This design was run with a modified .lib file in place of the original IHP SG13G2 PDK's. Gate delays, capacitances and power were changed (see the excerpt below), so these are not the results of the original IHP SG13G2. The PDK's .lef, .gds and wire RC files are unchanged.

**src/rtl/cpu_run_pkg.sv**
```systemverilog
// cpu_run_pkg: shared state encoding and halt-cause codes for the run controller
package cpu_run_pkg;

    typedef enum logic [2:0] {IDLE, RUN, STEP, BURST, HALTED} run_state_e;

    localparam int CAUSE_W = 3;

    localparam logic [CAUSE_W-1:0] CAUSE_NONE       = 3'd0;
    localparam logic [CAUSE_W-1:0] CAUSE_STEP_DONE  = 3'd1;
    localparam logic [CAUSE_W-1:0] CAUSE_BURST_DONE = 3'd2;
    localparam logic [CAUSE_W-1:0] CAUSE_BP         = 3'd3;
    localparam logic [CAUSE_W-1:0] CAUSE_HALT_REQ   = 3'd4;
    localparam logic [CAUSE_W-1:0] CAUSE_WORK_LOW   = 3'd5;

endpackage

```
**src/rtl/bp_match_unit.sv**
```systemverilog
// bp_match_unit: parallel PC breakpoint comparators OR-reduced into one match flag
module bp_match_unit #(
    parameter int PC_W   = 8,
    parameter int NUM_BP = 2
) (
    input  logic [PC_W-1:0]        pc,
    input  logic [NUM_BP-1:0]      bp_en,
    input  logic [NUM_BP*PC_W-1:0] bp_addr,
    output logic                   bp_match
);

    logic [NUM_BP-1:0] hit;

    for (genvar i = 0; i < NUM_BP; i++) begin : g_cmp
        assign hit[i] = bp_en[i] && (bp_addr[i*PC_W +: PC_W] == pc);
    end

    assign bp_match = |hit;

endmodule

```
**src/rtl/cpu_run_ctrl.sv**
```systemverilog
// cpu_run_ctrl: clock-enable execution controller with step, burst, breakpoints, halt and retire counter
module cpu_run_ctrl
    import cpu_run_pkg::*;
#(
    parameter int PC_W   = 8,
    parameter int CNT_W  = 16,
    parameter int NUM_BP = 2
) (
    input  logic                   clk,
    input  logic                   rst,
    input  logic                   work,
    input  logic                   step_req,
    input  logic                   burst_req,
    input  logic [CNT_W-1:0]       burst_len,
    input  logic                   halt_req,
    input  logic                   clr_halt,
    input  logic                   cnt_clr,
    input  logic [PC_W-1:0]        pc,
    input  logic [NUM_BP-1:0]      bp_en,
    input  logic [NUM_BP*PC_W-1:0] bp_addr,
    output logic                   core_en,
    output logic                   running,
    output logic                   halted,
    output logic [CAUSE_W-1:0]     halt_cause,
    output logic [CNT_W-1:0]       retired_cnt
);

    run_state_e         state, state_nxt;
    logic [CNT_W-1:0]   remaining, remaining_nxt;
    logic [CAUSE_W-1:0] cause_nxt;
    logic               skip_bp, skip_set, bp_match, bp_hit;

    bp_match_unit #(.PC_W(PC_W), .NUM_BP(NUM_BP)) u_bp (
        .pc       (pc),
        .bp_en    (bp_en),
        .bp_addr  (bp_addr),
        .bp_match (bp_match)
    );

    assign bp_hit  = bp_match && !skip_bp;
    assign running = state inside {RUN, STEP, BURST};
    assign halted  = state == HALTED;
    // RUN checks work before retiring, so dropping work retires nothing that cycle
    assign core_en = running && !halt_req && !(bp_hit && state != STEP) && !(state == RUN && !work);
    assign skip_set = halted && state_nxt != HALTED && halt_cause == CAUSE_BP;

    always_comb begin
        state_nxt     = state;
        cause_nxt     = halt_cause;
        remaining_nxt = remaining;
        case (state)
            IDLE: begin
                if (halt_req) begin
                    state_nxt = HALTED;
                    cause_nxt = CAUSE_HALT_REQ;
                end else if (step_req) begin
                    state_nxt = STEP;
                end else if (burst_req && burst_len != '0) begin
                    state_nxt     = BURST;
                    remaining_nxt = burst_len;
                end else if (work) begin
                    state_nxt = RUN;
                end
            end
            RUN: begin
                if (halt_req || bp_hit) begin
                    state_nxt = HALTED;
                    cause_nxt = halt_req ? CAUSE_HALT_REQ : CAUSE_BP;
                end else if (!work) begin
                    state_nxt = IDLE;
                    cause_nxt = CAUSE_WORK_LOW;
                end
            end
            STEP: begin
                state_nxt = halt_req ? HALTED : IDLE;
                cause_nxt = halt_req ? CAUSE_HALT_REQ : CAUSE_STEP_DONE;
            end
            BURST: begin
                if (halt_req || bp_hit) begin
                    state_nxt = HALTED;
                    cause_nxt = halt_req ? CAUSE_HALT_REQ : CAUSE_BP;
                end else begin
                    remaining_nxt = remaining - 1'b1;
                    if (remaining == 1) begin
                        state_nxt = IDLE;
                        cause_nxt = CAUSE_BURST_DONE;
                    end
                end
            end
            HALTED: begin
                if (!halt_req && step_req) begin
                    state_nxt = STEP;
                end else if (!halt_req && clr_halt) begin
                    state_nxt = IDLE;
                end
            end
            default: state_nxt = IDLE;
        endcase
    end

    always_ff @(posedge clk or negedge rst) begin
        if (!rst) begin
            state       <= IDLE;
            halt_cause  <= CAUSE_NONE;
            remaining   <= '0;
            skip_bp     <= 1'b0;
            retired_cnt <= '0;
        end else begin
            state       <= state_nxt;
            halt_cause  <= cause_nxt;
            remaining   <= remaining_nxt;
            skip_bp     <= skip_set ? 1'b1 : core_en ? 1'b0 : skip_bp;
            retired_cnt <= cnt_clr ? '0 : (core_en && !(&retired_cnt)) ? retired_cnt + 1'b1 : retired_cnt;
        end
    end

endmodule

```
**config.mk**
```make
export PLATFORM = ihp-sg13g2
export DESIGN_NAME = cpu_run_ctrl
export DESIGN_NICKNAME = d
export VERILOG_FILES = /design/src/rtl/cpu_run_pkg.sv /design/src/rtl/bp_match_unit.sv /design/src/rtl/cpu_run_ctrl.sv
export SDC_FILE = /design/constraint.sdc
export NUM_CORES = 1
export LEC_CHECK = 0
export BUFFER_PORTS_ARGS = -buffer_cell sg13g2_buf_2
export CELL_PAD_IN_SITES_DETAIL_PLACEMENT = 1
export CELL_PAD_IN_SITES_GLOBAL_PLACEMENT = 2
export CORE_ASPECT_RATIO = 1.4
export CORE_UTILIZATION = 37
export CTS_CLUSTER_DIAMETER = 40
export CTS_CLUSTER_SIZE = 6
export DETAILED_ROUTE_END_ITERATION = 8
export GPL_ROUTABILITY_DRIVEN = 0
export LIB_FILES = /design/modified/sg13g2_stdcell_typ_1p20V_25C.lib
export PLACE_DENSITY = 0.83
export SYNTH_ARGS = -nofsm -noshare
export SYNTH_HDL_FRONTEND = slang
export SYNTH_SLANG_ARGS = --single-unit
```
**constraint.sdc**
```tcl
create_clock -name clk -period 2.7 [get_ports clk]
set_input_delay 0.27 -clock clk [delete_from_list [all_inputs] [get_ports clk]]
set_output_delay 0.27 -clock clk [all_outputs]
set_load 0.02 [all_outputs]
```
**ihp-sg13g2_excerpts/config.mk**
```make
# Some lines of ihp-sg13g2/config.mk
# The design's config.mk overrides what is set with ?=.
export DONT_USE_CELLS += \
sg13g2_lgcp_1 \
sg13g2_sighold \
sg13g2_slgcp_1 \
sg13g2_dfrbp_2
export IO_PLACER_V ?= Metal2
export IO_PLACER_H ?= Metal3
export MIN_ROUTING_LAYER    ?= Metal2
export MAX_ROUTING_LAYER    ?= Metal5
```
**ihp-sg13g2_excerpts/tech.lef**
```lef
# Some lines of ihp-sg13g2/lef/sg13g2_tech.lef
LAYER Metal2
  TYPE ROUTING ;
  DIRECTION VERTICAL ;
  PITCH 0.48 ;
  WIDTH 0.20 ;
END Metal2
LAYER Metal3
  TYPE ROUTING ;
  DIRECTION HORIZONTAL ;
  PITCH 0.42 ;
  WIDTH 0.20 ;
END Metal3
LAYER Metal4
  TYPE ROUTING ;
  DIRECTION VERTICAL ;
  PITCH 0.48 ;
  WIDTH 0.20 ;
END Metal4
LAYER Metal5
  TYPE ROUTING ;
  DIRECTION HORIZONTAL ;
  PITCH 0.42 ;
  WIDTH 0.20 ;
END Metal5
# Some lines of ihp-sg13g2/lef/sg13g2_stdcell.lef
SITE CoreSite
  CLASS CORE ;
  SIZE 0.48 BY 3.78 ;
END CoreSite
```
**ihp-sg13g2_excerpts/setRC.tcl**
```tcl
# Some lines of ihp-sg13g2/setRC.tcl
# Resistance in kohm and capacitance in pF, per um of wire. Final timing uses extracted values instead.
set_layer_rc -layer Metal2 -resistance 2.53519E-03 -capacitance 1.69121E-04
set_layer_rc -layer Metal3 -resistance 1.54329E-03 -capacitance 1.82832E-04
set_layer_rc -layer Metal4 -resistance 6.31424E-04 -capacitance 1.66454E-04
set_layer_rc -layer Metal5 -resistance 6.84051E-04 -capacitance 8.57431E-05
set_wire_rc -signal -resistance 2.07259E-03 -capacitance 1.73072E-04
set_wire_rc -clock -resistance 2.48603E-03 -capacitance 1.44812E-04
```
**ihp-sg13g2_excerpts/modified/cells.lib**
```liberty
/* modified .lib: these are not the original PDK's values */
/* An excerpt, not the whole library; the values are the modified ones that the flow read. Cells:
   for some kinds of gate, the type with the most total area after synthesis of run 1. It also
   covers part of the worst setup path after layout of run 1. Delay tables are given for some arcs
   of that path, cut to the rows and columns near its slews and loads. Of an arc's conditions, only
   those that set its delay on the path are kept. The other tables are samples, cut to their first
   index points. Everything else is left out. */
/* /design/modified/sg13g2_stdcell_typ_1p20V_25C.lib (modified) */
library (sg13g2_stdcell_typ_1p20V_25C) {
  delay_model : table_lookup;
  capacitive_load_unit (1,pf);
  leakage_power_unit : "1pW";
  time_unit : "1ns";
  voltage_unit : "1V";
  nom_voltage : 1.2;
  power_lut_template (POWER_7x7ds1) {
    variable_1 : input_transition_time;
    variable_2 : total_output_net_capacitance;
  }
  lu_table_template (TIMING_DELAY_7x7ds1) {
    variable_1 : input_net_transition;
    variable_2 : total_output_net_capacitance;
  }
  power_lut_template (passive_POWER_7x1ds1) {
    variable_1 : input_transition_time;
  }
  cell (sg13g2_a21o_1) {
    area : 12.7008;
    pin (X) {
      direction : "output";
      function : "((A1*A2)+B1)";
      timing () {
        related_pin : "A1";
        timing_sense : positive_unate;
        timing_type : combinational;
        when : "!B1";
        cell_rise (TIMING_DELAY_7x7ds1) {
          index_1 ("0.0966, 0.174");
          index_2 ("0.001, 0.0234, 0.039");
          values ( \
            "0.165633, 0.266192, 0.32866", \
            "0.201735, 0.303889, 0.366405" \
          );
        }
      }
    }
    pin (A1) {
      direction : "input";
      capacitance : 0.00206536;
      rise_capacitance : 0.00205958;
      fall_capacitance : 0.00207114;
    }
    pin (A2) {
      direction : "input";
      capacitance : 0.00213358;
      rise_capacitance : 0.00216706;
      fall_capacitance : 0.00210009;
    }
    pin (B1) {
      direction : "input";
      capacitance : 0.00200004;
      rise_capacitance : 0.00204893;
      fall_capacitance : 0.00195116;
    }
  }
  cell (sg13g2_a21oi_1) {
    area : 9.072;
    cell_leakage_power : 219.796;
    pin (Y) {
      direction : "output";
      function : "!((A1*A2)+B1)";
    }
    pin (A1) {
      direction : "input";
      capacitance : 0.00229058;
      rise_capacitance : 0.0022693;
      fall_capacitance : 0.00231186;
    }
    pin (A2) {
      direction : "input";
      capacitance : 0.00231761;
      rise_capacitance : 0.00235282;
      fall_capacitance : 0.0022824;
    }
    pin (B1) {
      direction : "input";
      capacitance : 0.0021875;
      rise_capacitance : 0.00224109;
      fall_capacitance : 0.00213392;
    }
  }
  cell (sg13g2_and4_1) {
    area : 14.5152;
    cell_leakage_power : 203.558;
    pin (X) {
      direction : "output";
      function : "(A*B*C*D)";
      timing () {
        related_pin : "A";
        timing_sense : positive_unate;
        timing_type : combinational;
        cell_rise (TIMING_DELAY_7x7ds1) {
          index_1 ("0.0186, 0.0966");
          index_2 ("0.001, 0.0234, 0.039");
          values ( \
            "0.117196, 0.202549, 0.249485", \
            "0.148176, 0.234235, 0.281087" \
          );
        }
      }
    }
    pin (A) {
      direction : "input";
      capacitance : 0.0020854;
      rise_capacitance : 0.00207363;
      fall_capacitance : 0.00209716;
    }
    pin (B) {
      direction : "input";
      capacitance : 0.0021963;
      rise_capacitance : 0.00222663;
      fall_capacitance : 0.00216595;
    }
    pin (C) {
      direction : "input";
      capacitance : 0.00219225;
      rise_capacitance : 0.00223077;
      fall_capacitance : 0.00215372;
    }
    pin (D) {
      direction : "input";
      capacitance : 0.00219925;
      rise_capacitance : 0.00224609;
      fall_capacitance : 0.00215241;
    }
  }
  cell (sg13g2_buf_1) {
    area : 7.2576;
    cell_leakage_power : 184.229;
    pin (X) {
      direction : "output";
      function : "A";
      timing () {
        related_pin : "A";
        timing_sense : positive_unate;
        timing_type : combinational;
        cell_rise (TIMING_DELAY_7x7ds1) {
          index_1 ("0.0186, 0.0966, 0.174");
          index_2 ("0.001, 0.0234, 0.039");
          values ( \
            "0.0506949, 0.117621, 0.162069", \
            "0.0846338, 0.152213, 0.196733", \
            "0.105864, 0.174195, 0.21863" \
          );
        }
      }
    }
    pin (A) {
      direction : "input";
      capacitance : 0.00215022;
      rise_capacitance : 0.00217809;
      fall_capacitance : 0.00212235;
    }
  }
  cell (sg13g2_dfrbpq_1) {
    area : 48.9888;
    cell_leakage_power : 1179.29;
    pin (Q) {
      direction : "output";
      function : "IQ";
      timing () {
        related_pin : "CLK";
        timing_sense : non_unate;
        timing_type : rising_edge;
        cell_rise (TIMING_DELAY_7x7ds1) {
          index_1 ("0.0186, 0.0966");
          index_2 ("0.001, 0.0234, 0.039");
          values ( \
            "0.209458, 0.296885, 0.354928", \
            "0.259803, 0.348001, 0.4062" \
          );
        }
      }
    }
    pin (CLK) {
      direction : "input";
      capacitance : 0.00218805;
      rise_capacitance : 0.00234579;
      fall_capacitance : 0.00200402;
      internal_power () {
        rise_power (passive_POWER_7x1ds1) {
          index_1 ("0.0186, 0.0966, 0.174");
          values ( \
            "0.012041, 0.0116199, 0.0116487" \
          );
        }
      }
    }
    pin (D) {
      direction : "input";
      capacitance : 0.0011215;
      rise_capacitance : 0.00111353;
      fall_capacitance : 0.00112948;
    }
    pin (RESET_B) {
      direction : "input";
      capacitance : 0.00401846;
      rise_capacitance : 0.00402631;
      fall_capacitance : 0.00401192;
    }
    ff (IQ,IQN) {
      clear : "RESET_B'";
      clocked_on : "CLK";
      next_state : "D";
    }
  }
  cell (sg13g2_inv_1) {
    area : 5.4432;
    cell_leakage_power : 127.266;
    pin (Y) {
      direction : "output";
      function : "!(A)";
      timing () {
        related_pin : "A";
        timing_sense : negative_unate;
        timing_type : combinational;
        cell_rise (TIMING_DELAY_7x7ds1) {
          index_1 ("0.0186, 0.0966, 0.174");
          index_2 ("0.001, 0.0234, 0.039");
          values ( \
            "0.024472, 0.101027, 0.152483", \
            "0.0474017, 0.151581, 0.205087", \
            "0.0588566, 0.191626, 0.251372" \
          );
        }
      }
    }
    pin (A) {
      direction : "input";
      capacitance : 0.00203589;
      rise_capacitance : 0.00207263;
      fall_capacitance : 0.00199915;
    }
  }
  cell (sg13g2_mux2_1) {
    area : 18.144;
    cell_leakage_power : 298.07;
    pin (X) {
      direction : "output";
      function : "(!S*A0)+(S*A1)";
      timing () {
        related_pin : "A0";
        timing_sense : positive_unate;
        timing_type : combinational;
        cell_rise (TIMING_DELAY_7x7ds1) {
          index_1 ("0.0186, 0.0966, 0.174");
          index_2 ("0.001, 0.0234");
          values ( \
            "0.0917597, 0.173782", \
            "0.133007, 0.215416", \
            "0.161076, 0.244522" \
          );
        }
      }
    }
    pin (A0) {
      direction : "input";
      capacitance : 0.00186297;
      rise_capacitance : 0.00189142;
      fall_capacitance : 0.00183451;
    }
    pin (A1) {
      direction : "input";
      capacitance : 0.00193269;
      rise_capacitance : 0.00196102;
      fall_capacitance : 0.00190435;
    }
    pin (S) {
      direction : "input";
      capacitance : 0.00338371;
      rise_capacitance : 0.00341472;
      fall_capacitance : 0.0033527;
    }
  }
  cell (sg13g2_nand2_2) {
    area : 10.8864;
    pin (Y) {
      direction : "output";
      function : "!(A*B)";
      timing () {
        related_pin : "B";
        timing_sense : negative_unate;
        timing_type : combinational;
        cell_fall (TIMING_DELAY_7x7ds1) {
          index_1 ("0.0186, 0.0966, 0.174");
          index_2 ("0.001, 0.0468");
          values ( \
            "0.0355522, 0.141176", \
            "0.0607968, 0.180362", \
            "0.0749699, 0.213805" \
          );
        }
      }
    }
    pin (A) {
      direction : "input";
      capacitance : 0.0038023;
      rise_capacitance : 0.00386527;
      fall_capacitance : 0.00373934;
    }
    pin (B) {
      direction : "input";
      capacitance : 0.00388493;
      rise_capacitance : 0.00404757;
      fall_capacitance : 0.00372229;
    }
  }
  cell (sg13g2_nand4_1) {
    area : 10.8864;
    cell_leakage_power : 173.986;
    pin (Y) {
      direction : "output";
      function : "!(A*B*C*D)";
    }
    pin (A) {
      direction : "input";
      capacitance : 0.0019523;
      rise_capacitance : 0.00197368;
      fall_capacitance : 0.00193091;
    }
    pin (B) {
      direction : "input";
      capacitance : 0.00204703;
      rise_capacitance : 0.00211275;
      fall_capacitance : 0.00198131;
    }
    pin (C) {
      direction : "input";
      capacitance : 0.00205977;
      rise_capacitance : 0.00213413;
      fall_capacitance : 0.00198541;
    }
    pin (D) {
      direction : "input";
      capacitance : 0.00203955;
      rise_capacitance : 0.00212246;
      fall_capacitance : 0.00195665;
    }
  }
  cell (sg13g2_nor2_1) {
    area : 7.2576;
    cell_leakage_power : 104.484;
    pin (Y) {
      direction : "output";
      function : "!(A+B)";
    }
    pin (A) {
      direction : "input";
      capacitance : 0.00203726;
      rise_capacitance : 0.00201816;
      fall_capacitance : 0.00205635;
    }
    pin (B) {
      direction : "input";
      capacitance : 0.00195577;
      rise_capacitance : 0.00200516;
      fall_capacitance : 0.00190638;
    }
  }
  cell (sg13g2_nor2b_2) {
    area : 12.7008;
    pin (Y) {
      direction : "output";
      function : "!(A+!B_N)";
      timing () {
        related_pin : "B_N";
        timing_sense : positive_unate;
        timing_type : combinational;
        cell_rise (TIMING_DELAY_7x7ds1) {
          index_1 ("0.0186, 0.0966, 0.174");
          index_2 ("0.001, 0.0468, 0.078");
          values ( \
            "0.107624, 0.293155, 0.416179", \
            "0.15972, 0.345414, 0.468828", \
            "0.194307, 0.381087, 0.504453" \
          );
        }
      }
    }
    pin (A) {
      direction : "input";
      capacitance : 0.00380001;
      rise_capacitance : 0.00390475;
      fall_capacitance : 0.00369527;
    }
    pin (B_N) {
      direction : "input";
      capacitance : 0.00179591;
      rise_capacitance : 0.00182576;
      fall_capacitance : 0.00176607;
    }
  }
  cell (sg13g2_nor4_2) {
    area : 21.7728;
    pin (Y) {
      direction : "output";
      function : "!(A+B+C+D)";
      timing () {
        related_pin : "B";
        timing_sense : negative_unate;
        timing_type : combinational;
        cell_rise (TIMING_DELAY_7x7ds1) {
          index_1 ("0.0186, 0.0966");
          index_2 ("0.001, 0.0468");
          values ( \
            "0.145771, 0.522256", \
            "0.180528, 0.558834" \
          );
        }
      }
    }
    pin (A) {
      direction : "input";
      capacitance : 0.00385845;
      rise_capacitance : 0.00381387;
      fall_capacitance : 0.00390302;
    }
    pin (B) {
      direction : "input";
      capacitance : 0.0038305;
      rise_capacitance : 0.00381887;
      fall_capacitance : 0.00384212;
    }
    pin (C) {
      direction : "input";
      capacitance : 0.00380028;
      rise_capacitance : 0.0038191;
      fall_capacitance : 0.00378146;
    }
    pin (D) {
      direction : "input";
      capacitance : 0.00370776;
      rise_capacitance : 0.00383152;
      fall_capacitance : 0.003584;
    }
  }
  cell (sg13g2_o21ai_1) {
    area : 9.072;
    cell_leakage_power : 288.739;
    pin (Y) {
      direction : "output";
      function : "!((A1+A2)*B1)";
      timing () {
        related_pin : "A1";
        timing_sense : negative_unate;
        timing_type : combinational;
        cell_rise (TIMING_DELAY_7x7ds1) {
          index_1 ("0.0186, 0.0966, 0.174");
          index_2 ("0.001, 0.0234, 0.039");
          values ( \
            "0.0909044, 0.304133, 0.450138", \
            "0.129674, 0.348204, 0.494594", \
            "0.154882, 0.38592, 0.532847" \
          );
        }
      }
      internal_power () {
        related_pin : "B1";
        rise_power (POWER_7x7ds1) {
          index_1 ("0.0186, 0.0966, 0.174");
          index_2 ("0.001, 0.0234, 0.039");
          values ( \
            "0.001519, 0.00197964, 0.0019728", \
            "0.00138144, 0.00176794, 0.00180289", \
            "0.00151444, 0.00163819, 0.00176049" \
          );
        }
      }
    }
    pin (A1) {
      direction : "input";
      capacitance : 0.0028321;
      rise_capacitance : 0.00290991;
      fall_capacitance : 0.00275429;
    }
    pin (A2) {
      direction : "input";
      capacitance : 0.0028061;
      rise_capacitance : 0.00296313;
      fall_capacitance : 0.00264907;
    }
    pin (B1) {
      direction : "input";
      capacitance : 0.00269609;
      rise_capacitance : 0.00277168;
      fall_capacitance : 0.0026205;
    }
  }
  cell (sg13g2_or2_1) {
    area : 9.072;
    pin (X) {
      direction : "output";
      function : "(A+B)";
      timing () {
        related_pin : "B";
        timing_sense : positive_unate;
        timing_type : combinational;
        cell_rise (TIMING_DELAY_7x7ds1) {
          index_1 ("0.174, 0.3294, 0.6408");
          index_2 ("0.001, 0.0234, 0.039");
          values ( \
            "0.118572, 0.192454, 0.240095", \
            "0.151164, 0.228863, 0.276268", \
            "0.195624, 0.281896, 0.328917" \
          );
        }
      }
    }
    pin (A) {
      direction : "input";
      capacitance : 0.00209844;
      rise_capacitance : 0.00209041;
      fall_capacitance : 0.00210646;
    }
    pin (B) {
      direction : "input";
      capacitance : 0.00195255;
      rise_capacitance : 0.00199662;
      fall_capacitance : 0.00190848;
    }
  }
  cell (sg13g2_or3_1) {
    area : 12.7008;
    cell_leakage_power : 257.258;
    pin (X) {
      direction : "output";
      function : "(A+B+C)";
    }
    pin (A) {
      direction : "input";
      capacitance : 0.0022051;
      rise_capacitance : 0.00221409;
      fall_capacitance : 0.00219611;
    }
    pin (B) {
      direction : "input";
      capacitance : 0.00214849;
      rise_capacitance : 0.00217972;
      fall_capacitance : 0.00211725;
    }
    pin (C) {
      direction : "input";
      capacitance : 0.00204262;
      rise_capacitance : 0.00212448;
      fall_capacitance : 0.00196076;
    }
  }
  cell (sg13g2_xnor2_1) {
    area : 14.5152;
    cell_leakage_power : 354.476;
    pin (Y) {
      direction : "output";
      function : "!(A^B)";
      timing () {
        related_pin : "A";
        timing_sense : non_unate;
        timing_type : combinational;
        cell_rise (TIMING_DELAY_7x7ds1) {
          index_1 ("0.0186, 0.0966");
          index_2 ("0.001, 0.0234");
          values ( \
            "0.0429729, 0.147268", \
            "0.0647309, 0.172681" \
          );
        }
      }
      internal_power () {
        related_pin : "B";
        rise_power (POWER_7x7ds1) {
          index_1 ("0.0186, 0.0966");
          index_2 ("0.001, 0.0234, 0.039");
          values ( \
            "0.0123297, 0.0122785, 0.0119988", \
            "0.0118071, 0.0120514, 0.0119921" \
          );
        }
      }
    }
    pin (A) {
      direction : "input";
      capacitance : 0.00539692;
      rise_capacitance : 0.00542878;
      fall_capacitance : 0.00536506;
    }
    pin (B) {
      direction : "input";
      capacitance : 0.00488478;
      rise_capacitance : 0.00490523;
      fall_capacitance : 0.00486433;
    }
  }
}
```
(results with the modified .lib)
# [Word-level counts from Yosys, hierarchy flattened]
# Index checks and enable logic that the tools add are counted.
[totals] romBits=0 regBits=39 out_inout_bits=22 memories=0 wordCells=85 latch_bits=0 ramBits=0
[op_classes] n_bitwise=0 n_lt_le_gt_ge=0 div=0 mux=29 add_sub_neg=2 n_reduce_logical=32 shift=0 multipliers=0 n_eq_ne=17
[ops] op="two-way mux 16 bit" count=6
[ops] op="two-way mux 3 bit" count=18
[ops] op="case mux 16 bit (2 select lines)" count=1
[ops] op="adder 16 x 1 -> 16 bit, second input constant" count=1
[ops] op="== test 16 x 1 -> 1 bit, second input constant" count=1
[ops] op="== test 8 bit" count=2
[ops] op="AND reduction 16 bit" count=1
[ops] op="nonzero test 16 bit" count=1
[ops] op="subtractor 16 x 1 -> 16 bit, second input constant" count=1
[ops] op="case mux 3 bit (5 select lines)" count=1
[ops] op="logical AND 1 bit" count=14
[ops] op="case mux 3 bit (4 select lines)" count=1
[ops] op="inequality test 2 bit, second input constant" count=5
[ops] op="== test 3 x 2 -> 1 bit, second input constant" count=3
[ops] op="zero test 1 bit" count=6
[ops] op="inequality test 3 x 2 -> 1 bit, second input constant" count=2
[ops] op="nonzero test 2 bit" count=3
[ops] op="AND reduction 5 bit" count=1
[ops] op="AND reduction 4 bit" count=1
[ops] op="nonzero test 4 bit" count=1
[ops] op="== test 3 x 1 -> 1 bit, second input constant" count=1
[ops] op="== test 3 bit, second input constant" count=1
[ops] op="zero test 3 bit" count=1
[ops] op="inequality test 3 x 1 -> 1 bit, second input constant" count=1
[ops] op="5 further kinds" count=6

# [Logic depth before layout (Yosys ltp)]
# Gate-level depths: netlist of run 1.
[depth] depth_word=11 mapped_depth=8 depth_no_buf=6

# [Modules after synthesis]
# Synthesis of run 1 repeated with hierarchy kept, for this count alone.
[hier_totals] hier_cells=305 hier_area_um2=4582.9
[modules_own_cells] mod="cpu_run_ctrl" area_per_inst_um2=4270.8 n_inst=1 cells_each=282
[modules_own_cells] mod="bp_match_unit" area_per_inst_um2=312.1 n_inst=1 cells_each=23

# [Worst setup path after synthesis of run 1]
# OpenSTA, ideal clock, no wires.
[synth_path] path_type="flip-flop to flip-flop" from="register retired_cnt[0]" to="register retired_cnt[11]" required_ps=2527 n_path_buf=1 arrival_time_ps=1300 synth_period_minus_slack_ps=1473 path_stages_with_launch=8 setup_time_ps=173 setup_slack_ps=1227 cell_sequence="dfrbpq_1 > and4_1 > nand4_1 > nor2_1 > and4_1 > buf_2 > a21o_1 > a21oi_1"
[synth_between] elab_chain_cells=4 elab_cells_between_ends=7
[synth_lines] element="start: declaration" line_no="cpu_run_ctrl.sv:25" source="output logic [CNT_W-1:0] retired_cnt"
[synth_lines] element="start signal: assignment" line_no="cpu_run_ctrl.sv:113" source="retired_cnt <= cnt_clr ? '0 : (core_en && !(&retired_cnt)) ? retired_cnt + 1'b1 : retired_cnt;"
[synth_lines] element="parallel branches: the longest is 4 deep, another holds adder 16 x 1 -> 16 bit"
# Several ways; the timed one is not identified. The select of a mux whose other input is x is not followed.
# A chain may end at the register's enable or synchronous reset.

# [Final worst setup path of run 1]
[layout_path] from="register state[1]" to="register remaining[10]"
[layout_between] elab_chain_cells=3 elab_cells_between_ends=9
[layout_lines] element="start: declaration" line_no="cpu_run_ctrl.sv:28" source="run_state_e state, state_nxt;"
[layout_lines] element="start signal: assignment" line_no="cpu_run_ctrl.sv:109" source="state <= state_nxt;"
[layout_lines] element="== test 3 x 2 -> 1 bit or zero test 3 bit (tied branches)" line_no="cpu_run_ctrl.sv:51" source="case (state)"
[layout_lines] element="inequality test 2 bit (no line) or nonzero test 2 bit (tied branches)"
[layout_lines] element="AND reduction 5 bit (no line)"
[layout_lines] element="end signal: assignment" line_no="cpu_run_ctrl.sv:111" source="remaining <= remaining_nxt;"
[layout_lines] element="end: declaration" line_no="cpu_run_ctrl.sv:29" source="logic [CNT_W-1:0] remaining, remaining_nxt;"
# Several ways; a longest one is shown, not always the timed one.

# [Use of the excerpt's cells after synthesis of run 1]
[synth_cells_by_type] lib_cell="dfrbpq_1" count=39 total_area_um2=1910.6
[synth_cells_by_type] lib_cell="o21ai_1" count=39 total_area_um2=353.8
[synth_cells_by_type] lib_cell="xnor2_1" count=18 total_area_um2=261.3
[synth_cells_by_type] lib_cell="nand4_1" count=18 total_area_um2=196.0
[synth_cells_by_type] lib_cell="a21oi_1" count=18 total_area_um2=163.3
[synth_cells_by_type] lib_cell="nor2_1" count=22 total_area_um2=159.7
[synth_cells_by_type] lib_cell="mux2_1" count=8 total_area_um2=145.2
[synth_cells_by_type] lib_cell="and4_1" count=8 total_area_um2=116.1
[synth_cells_by_type] lib_cell="a21o_1" count=9 total_area_um2=114.3
[synth_cells_by_type] lib_cell="inv_1" count=19 total_area_um2=103.4
[synth_cells_by_type] lib_cell="nor4_2" count=4 total_area_um2=87.1
[synth_cells_by_type] lib_cell="buf_1" count=11 total_area_um2=79.8
[synth_cells_by_type] lib_cell="or3_1" count=6 total_area_um2=76.2
[synth_cells_by_type] lib_cell="nor2b_2" count=2 total_area_um2=25.4
[synth_cells_by_type] lib_cell="nand2_2" count=1 total_area_um2=10.9
[synth_cells_by_type] lib_cell="or2_1" count=1 total_area_um2=9.1
[synth_cells_by_type] lib_cell="types not in the excerpt (17)" count=118 total_area_um2=1164.4
[synth_cells_by_type] lib_cell="all cells" count=341 total_area_um2=4976.5

# [Slew, load and delay along the final worst setup path of run 1]
# Extracted parasitics: loads include the wires, and delays are computed at the effective capacitance, not at the whole load.
[layout_launch] path_type="flip-flop to flip-flop" launch_clock_arrival_ns=0.2252
[layout_arcs] lib_cell="dfrbpq_1" pins="CLK -> Q" edges="rise -> rise" wire_delay_in_ns=0.0000 in_slew_ns=0.0443 fanout=5 load_pF=0.0164 cell_delay_ns=0.2863
[layout_arcs] lib_cell="buf_1" pins="A -> X" edges="rise -> rise" wire_delay_in_ns=0.0001 in_slew_ns=0.1001 fanout=6 load_pF=0.0219 cell_delay_ns=0.1485
[layout_arcs] lib_cell="nor2b_2" pins="B_N -> Y" edges="rise -> rise" wire_delay_in_ns=0.0001 in_slew_ns=0.0988 fanout=3 load_pF=0.0112 cell_delay_ns=0.2021
[layout_arcs] lib_cell="nand2_2" pins="B -> Y" edges="rise -> fall" wire_delay_in_ns=0.0001 in_slew_ns=0.0976 fanout=2 load_pF=0.0085 cell_delay_ns=0.0806
[layout_arcs] lib_cell="nor4_2" pins="B -> Y" edges="fall -> rise" wire_delay_in_ns=0.0001 in_slew_ns=0.0572 fanout=7 load_pF=0.0347 cell_delay_ns=0.4400
[layout_arcs] lib_cell="or2_1" pins="B -> X" edges="rise -> rise" wire_delay_in_ns=0.0010 in_slew_ns=0.4627 fanout=3 load_pF=0.0085 cell_delay_ns=0.1974
[layout_arcs] lib_cell="buf_1" pins="A -> X" edges="rise -> rise" wire_delay_in_ns=0.0000 in_slew_ns=0.0610 fanout=7 load_pF=0.0349 cell_delay_ns=0.1686
[layout_arcs] lib_cell="a21o_1" pins="A1 -> X" edges="rise -> rise" wire_delay_in_ns=0.0009 in_slew_ns=0.1507 fanout=1 load_pF=0.0041 cell_delay_ns=0.2050
[layout_capture] arrival_time_ns=1.9559 required_ns=2.7610 setup_slack_ns=0.8051

(results with the modified .lib)
==> flow_summary.json, run 1 <==
{
  "crit_buf_inv": 2,
  "ctsHoldBuffers": 0,
  "wl_um": 12300,
  "crit_chain": "buf_1, nor2b_2, nand2_2, nor4_2, or2_1, buf_1, a21o_1",
  "synth_top_area_share_pct": 38.4,
  "slew_violations": 0,
  "synth.largest_area_cell": "dfrbpq_1",
  "overflow": 0,
  "clock-skew-final_ps": 7.18,
  "seq_area_frac_synth_pct": 38.4,
  "row_count": 35,
  "path_common_cell": "buf_1",
  "grtUsageTotal_pct": 7.65,
  "crit_fanout": 7,
  "slew_headroom_pct": 80.0,
  "diodes": 0,
  "postCtsSetupBuffers": 0,
  "cp-start-kind": "flip-flop",
  "first_global_vias": 2988,
  "placed_area_mm2": 0.00566,
  "synthCells": 341,
  "max_cap_violations": 0,
  "ant_nets": 0,
  "hpwl_um": 10100,
  "syn_nets": 391,
  "clock-sinks": 39,
  "post-route-min-period_ps": 1890,
  "cts.clk_slew.worst_paths_ps": 40,
  "period_share_pct": 70.2,
  "ys.flop_type": "dfrbpq_1",
  "tightestPinTransition_ps": 502,
  "max_freq_ghz": 0.528,
  "drt-pass1-iter-count": 4,
  "layout-drive-gt1-share_pct": 21.3,
  "hold_viol": 0,
  "die-area_mm2": 0.0229,
  "htree_num_levels": 3,
  "p_total_mw": 1.52,
  "fill_cells": 956,
  "antenna_found_initial": 0,
  "worstPathRequired_ps": 2760,
  "drc": 0,
  "setup_viol": 0,
  "drv_fanout": 0,
  "status": "finished, final reports clean",
  "rsz0062_at_grt": "no",
  "cp-end-kind": "flip-flop",
  "grt_pass1_wl_um": 19700,
  "ys_ff_latch": 39,
  "initial_core_util_pct": 38.6,
  "area_delta_synth_final_pct": 16.6,
  "final_cell_area_mm2": 0.00580,
  "grt_start_max_net_pins": 9,
  "port-buffer-count": 71,
  "ys.warnings.count": 1,
  "vias": 2826,
  "ios": 72,
  "first_iter_violations": 172,
  "synth.area.top_cells": "dfrbpq_1 (38%), o21ai_1 (7.1%), xnor2_1 (5.3%)",
  "min_path_type": "input port to flip-flop",
  "synth_cell_type_count": 33,
  "tap_cells": 0,
  "cp_slowest_stage_delay_ps": 440,
  "vias_per_cell": 6.54,
  "arrival_ps": 1960,
  "finalSetupTns_ps": 0,
  "power_density_mw_per_mm2": 263,
  "slowest_stage": "nor4_2",
  "cts-resized-gates": 0,
  "cts_inserted_buffers": 9,
  "core_mm2": 0.0129,
  "cts_root_buf": "buf_4",
  "path_class": "flip-flop to flip-flop",
  "clockBufferDepth": 2,
  "ir_drop_mv": 2.70,
  "fp.dieW_um": 133,
  "syn_avg_cell_area_um2": 14.6,
  "die_y_um": 172,
  "wl_per_cell_um": 28.5,
  "p_leak_nw": 664,
  "clock_latency_ps": 230,
  "yosys-top-cells-count": "dfrbpq_1 (39), o21ai_1 (39), nand2_1 (22), nor2_1 (22), inv_1 (19)",
  "path_delay_family": "simple AND/OR/NAND/NOR gates",
  "cts_tree": "done",
  "nets": 483,
  "synth_area_mm2": 0.00498
}
[cells by family after synthesis]
family,Yosys count,share of synthesized area [%]
xor+xnor,18,5.25
compound gates,79,15.7
flops,39,38.4
buf+inv,36,5.18
simple gates,161,32.6
mux,8,2.92
[sequential cells by signal (all words and copies together) (netlist names)]
signal / cells
remaining: 16
retired_cnt: 16
halt_cause: 3
state: 3
skip_bp: 1
[per-stage QoR]
| step | utilization [%] | instances | worst slack, ps | hold WS, ps |
|---|---|---|---|---|
| 5_1_grt | 45.0 | 432 | 627 | 201 |
| 6_report | 45.0 | 432 | 805 | 213 |
| 4_1_cts | 45.0 | 432 | 816 | 207 |
| 3_3_place_gp | 43.9 | 422 | 694 | 395 |
| 2_1_floorplan | - | 341 | 1230 | 372 |
| 3_5_place_dp | 43.9 | 422 | 614 | 415 |
[final cells by class]
type                    count  area, um2  area share, %
clock buffers              10        138           2.38
inverters                  19        103           1.78
multi-input cells         266       2810           48.4
flip-flops and latches     39       1910           32.9
repair buffers             98        840           14.5
[worst register-to-register path, stage delays in order (launching register included)]
cell	delay (ps)
dfrbpq_1	290
buf_1	150
nor2b_2	200
nand2_2	80
nor4_2	440
or2_1	200
buf_1	170
a21o_1	210
[path summary, 6_finish.rpt]
path                                 from              end  slack [ps]  depth (start not counted)
setup reg to reg                 state[1]    remaining[10]         810                          7
setup / recovery                 state[1]    remaining[10]         810                          7
max in group asynchronous             rst    remaining[15]        1940                          3
hold / removal                    cnt_clr  retired_cnt[11]         210                          2
hold reg to reg            retired_cnt[6]   retired_cnt[6]         420                          2
min in group asynchronous             rst     remaining[4]         300                          1
[per-layer routing]
| metal | routed length (um) | part of all wire, % | track usage, % | vias up |
|---|---|---|---|---|
| Metal5 | 0 | 0 | 0 | - |
| Metal4 | 276 | 2.2 | 0 | 0 |
| Metal3 | 5220 | 42 | 11.0 | 43 |
| Metal2 | 6800 | 55 | 20.9 | 1323 |
| Metal1 | - | - | - | 1460 |
[report_power, final]
part           switching [mW]  total [mW]  internal [mW]
sequential             0.0534        1.04          0.985
combinational           0.120       0.235          0.116
clock                   0.116       0.250          0.133
[cell usage in the layout, fill, tap and decap left out, drive strengths merged]
cell / instances
nor2b: 10
nand3: 16
and2: 7
and3: 4
a221oi: 2
nand4: 18
xnor2: 18
dfrbpq: 39
buf: 108
nand2: 23
mux2: 8
nor3: 20
or3: 6
nand2b: 5
a22oi: 11
inv: 19
a21oi: 18
and4: 8
or4: 3
nor2: 24
o21ai: 39
nand3b: 3
nor4: 13
a21o: 9
or2: 1
(Power assumes the default switching activity.)
==> inputs of run 2 (changes only) <==
- ABC_AREA: default -> 1
- CORE_UTILIZATION: 37 -> 32
- PLACE_DENSITY: 0.83 -> 0.77
- clock period: 2.7 -> 1.9 ns (I/O delays scaled with it)
(results with the modified .lib)
==> run 2 against run 1 <==
Compared with the run above: sequential share of layout area fell by 1.5 points; maximum frequency grew 19%; critical path type unchanged; sequential cell count unchanged; utilization fell by 6.3 points; design area increased by 4.8%; count of clock-buffer cells in the layout unchanged; via count is 1.6% higher; critical path depth grew 5; global-route usage shrank 1.2 points; first-iteration DRC count is 42% lower; worst hold slack better by 39 ps; setup slack got worse by 500 ps.
==> flow_summary.json, run 2 <==
{
  "seqPwrFrac_pct": 55.7,
  "yosysMostFrequentCell": "nand2_1",
  "vias": 2872,
  "synth.area.top_cells": "dfrbpq_1 (37%), nand2_1 (18%), nand3_1 (9.2%)",
  "clock_latency_ps": 180,
  "layout-drive-gt1-share_pct": 18.8,
  "grtUsageTotal_pct": 6.45,
  "dp_slack_ps": 169,
  "cts_tree": "done",
  "top_regs": "remaining (16), retired_cnt (16)",
  "overflow": 0,
  "die_y_um": 185,
  "intPower_mw": 2.27,
  "synth_area_mm2": 0.00512,
  "tap_cells": 0,
  "ys_ff_latch": 39,
  "area_delta_synth_final_pct": 18.9,
  "hold_start": "step_req",
  "hold_viol": 0,
  "path_class": "flip-flop to flip-flop",
  "drv_fanout": 0,
  "hold_path_end": "state[1]",
  "p_leak_nw": 891,
  "worstPathRequired_ps": 1890,
  "setup_viol": 0,
  "cts_root_buf": "buf_8",
  "reg2reg_to": "retired_cnt[2]",
  "grt_start_max_net_pins": 9,
  "wl_metal4_um": 18,
  "diodes": 0,
  "holdPathStages": 3,
  "power_switching_mw": 0.696,
  "yosys-top-cells-count": "nand2_1 (126), inv_1 (72), nand3_1 (52), dfrbpq_1 (39), o21ai_1 (32)",
  "synth.largest_area_cell": "dfrbpq_1",
  "drt-pass1-iter-count": 4,
  "htree_num_levels": 3,
  "first_global_vias": 3001,
  "clockBufferDepth": 2,
  "arrival_ps": 1590,
  "post-route-min-period_ps": 1600,
  "row_count": 39,
  "syn_nets": 485,
  "drt-metal2-wl_um": 7080,
  "ir_drop_mv": 3.40,
  "pwr-share-comb_pct": 24.9,
  "ant_nets": 0,
  "ys.flop_type": "dfrbpq_1",
  "finalSetupTns_ps": 0,
  "power_density_mw_per_mm2": 488,
  "crit_fanout": 7,
  "seq_area_frac_synth_pct": 37.3,
  "first_iter_violations": 99,
  "mostFrequentLayoutCells": "nand2_1 (126), inv_1 (72), buf_2 (71)",
  "synth_cell_type_count": 25,
  "wl_um": 12000,
  "syn_avg_cell_area_um2": 11.8,
  "vias_per_cell": 5.41,
  "cp-start-kind": "flip-flop",
  "synthCells": 435,
  "rr_startpoint": "state[0]",
  "clock-sinks": 39,
  "die-area_mm2": 0.0262,
  "tightestPinTransition_ps": 225,
  "layout_commonest_cell": "nand2_1",
  "max_cap_violations": 0,
  "cts_inserted_buffers": 9,
  "slew_headroom_pct": 91.0,
  "initial_core_util_pct": 32.6,
  "rsz0062_at_grt": "no",
  "hpwl_um": 10100,
  "cts-resized-gates": 0,
  "ys.warnings.count": 1,
  "layout.cells.non_filler": 531,
  "swShare_pct": 23.5,
  "power.share.clock_pct": 19.4,
  "ios": 72,
  "port-buffer-count": 71,
  "wl_metal3_um": 4920,
  "r2r_cells": 12,
  "postCtsSetupBuffers": 0,
  "rrSetupSlack_ps": 300,
  "min_path_type": "input port to flip-flop",
  "dp.cells": 521,
  "grt_pass1_wl_um": 19100,
  "synth_top_area_share_pct": 37.3,
  "wl_per_cell_um": 22.6,
  "fill_cells": 1236,
  "antenna_found_initial": 0,
  "slew_violations": 0,
  "status": "finished, final reports clean",
  "ctsHoldBuffers": 0,
  "clock-skew-final_ps": 3.42,
  "nets": 582,
  "core_mm2": 0.0157,
  "placed_area_mm2": 0.00586,
  "cp-end-kind": "flip-flop",
  "drc": 0,
  "finalWorstSetupSlack_ps": 302,
  "max_freq_ghz": 0.626,
  "final_cell_area_mm2": 0.00608,
  "period_share_pct": 84.1,
  "p_total_mw": 2.97,
  "cts.clk_slew.worst_paths_ps": 30,
  "fp.dieW_um": 142
}
run 2: worst max-delay path by stage:
stage / start / slack [ps] / endpoint / cells after the start
after floorplan: state[1] / 520 / retired_cnt[10] / 9
after global placement: burst_len[12] / 210 / remaining[5] / 13
after detailed placement: burst_len[12] / 170 / remaining[5] / 13
after CTS: retired_cnt[1] / 300 / retired_cnt[14] / 10
after global routing: state[0] / 80 / retired_cnt[1] / 12
final: state[0] / 300 / retired_cnt[2] / 12
run 2: worst max-delay path, cell delays in order (launching register included):
cell      delay [ps]
dfrbpq_1         290
inv_2             70
nor3_1           160
inv_1            110
nor2_1            90
nand3b_1         100
inv_1             90
nand3_1           70
nand2_1           80
inv_2             80
buf_1            140
nand2_1           70
o21ai_1           60
run 2: metrics by stage:
stage                     hold WS, ps  utilization [%]
after floorplan                   320                -
after global placement            341             37.3
after detailed placement          345             37.3
after CTS                         249             38.7
after global routing              244             38.7
final                             252             38.7
run 2: power groups by stage:
stage	Combinational, mW	Sequential (mW)	Clock (mW)
3_5_place_dp	0.749	1.67	0
3_3_place_gp	0.735	1.66	0
5_1_grt	0.852	1.68	0.628
4_1_cts	0.754	1.66	0.594
6_report	0.739	1.65	0.574
2_1_floorplan	0.503	1.64	0
run 2: kinds of logic (layout without fill, tap and decap cells):
kind of cell | after synthesis | in the layout | synth area share (%)
buffers and inverters | 85 | 181 | 9.65
flip-flops | 39 | 39 | 37.3
AND/OR/NAND/NOR | 256 | 256 | 41.3
AO/OA/AOI/OAI | 38 | 38 | 6.88
XOR/XNOR | 17 | 17 | 4.82
run 2: per-layer routing:
metal   share of wire (%)  global-route usage (%)
Metal2                 59                    17.7
Metal3                 41                    9.07
Metal4               0.15                       0
Metal5                  0                       0
run 2: layout make-up:
cell class	count	area (um2)	area share (%)
multi-input combinational	311	2710	44.6
clock buffer	10	220	3.61
inverter	77	428	7.04
timing repair buffer	94	811	13.3
sequential	39	1910	31.4
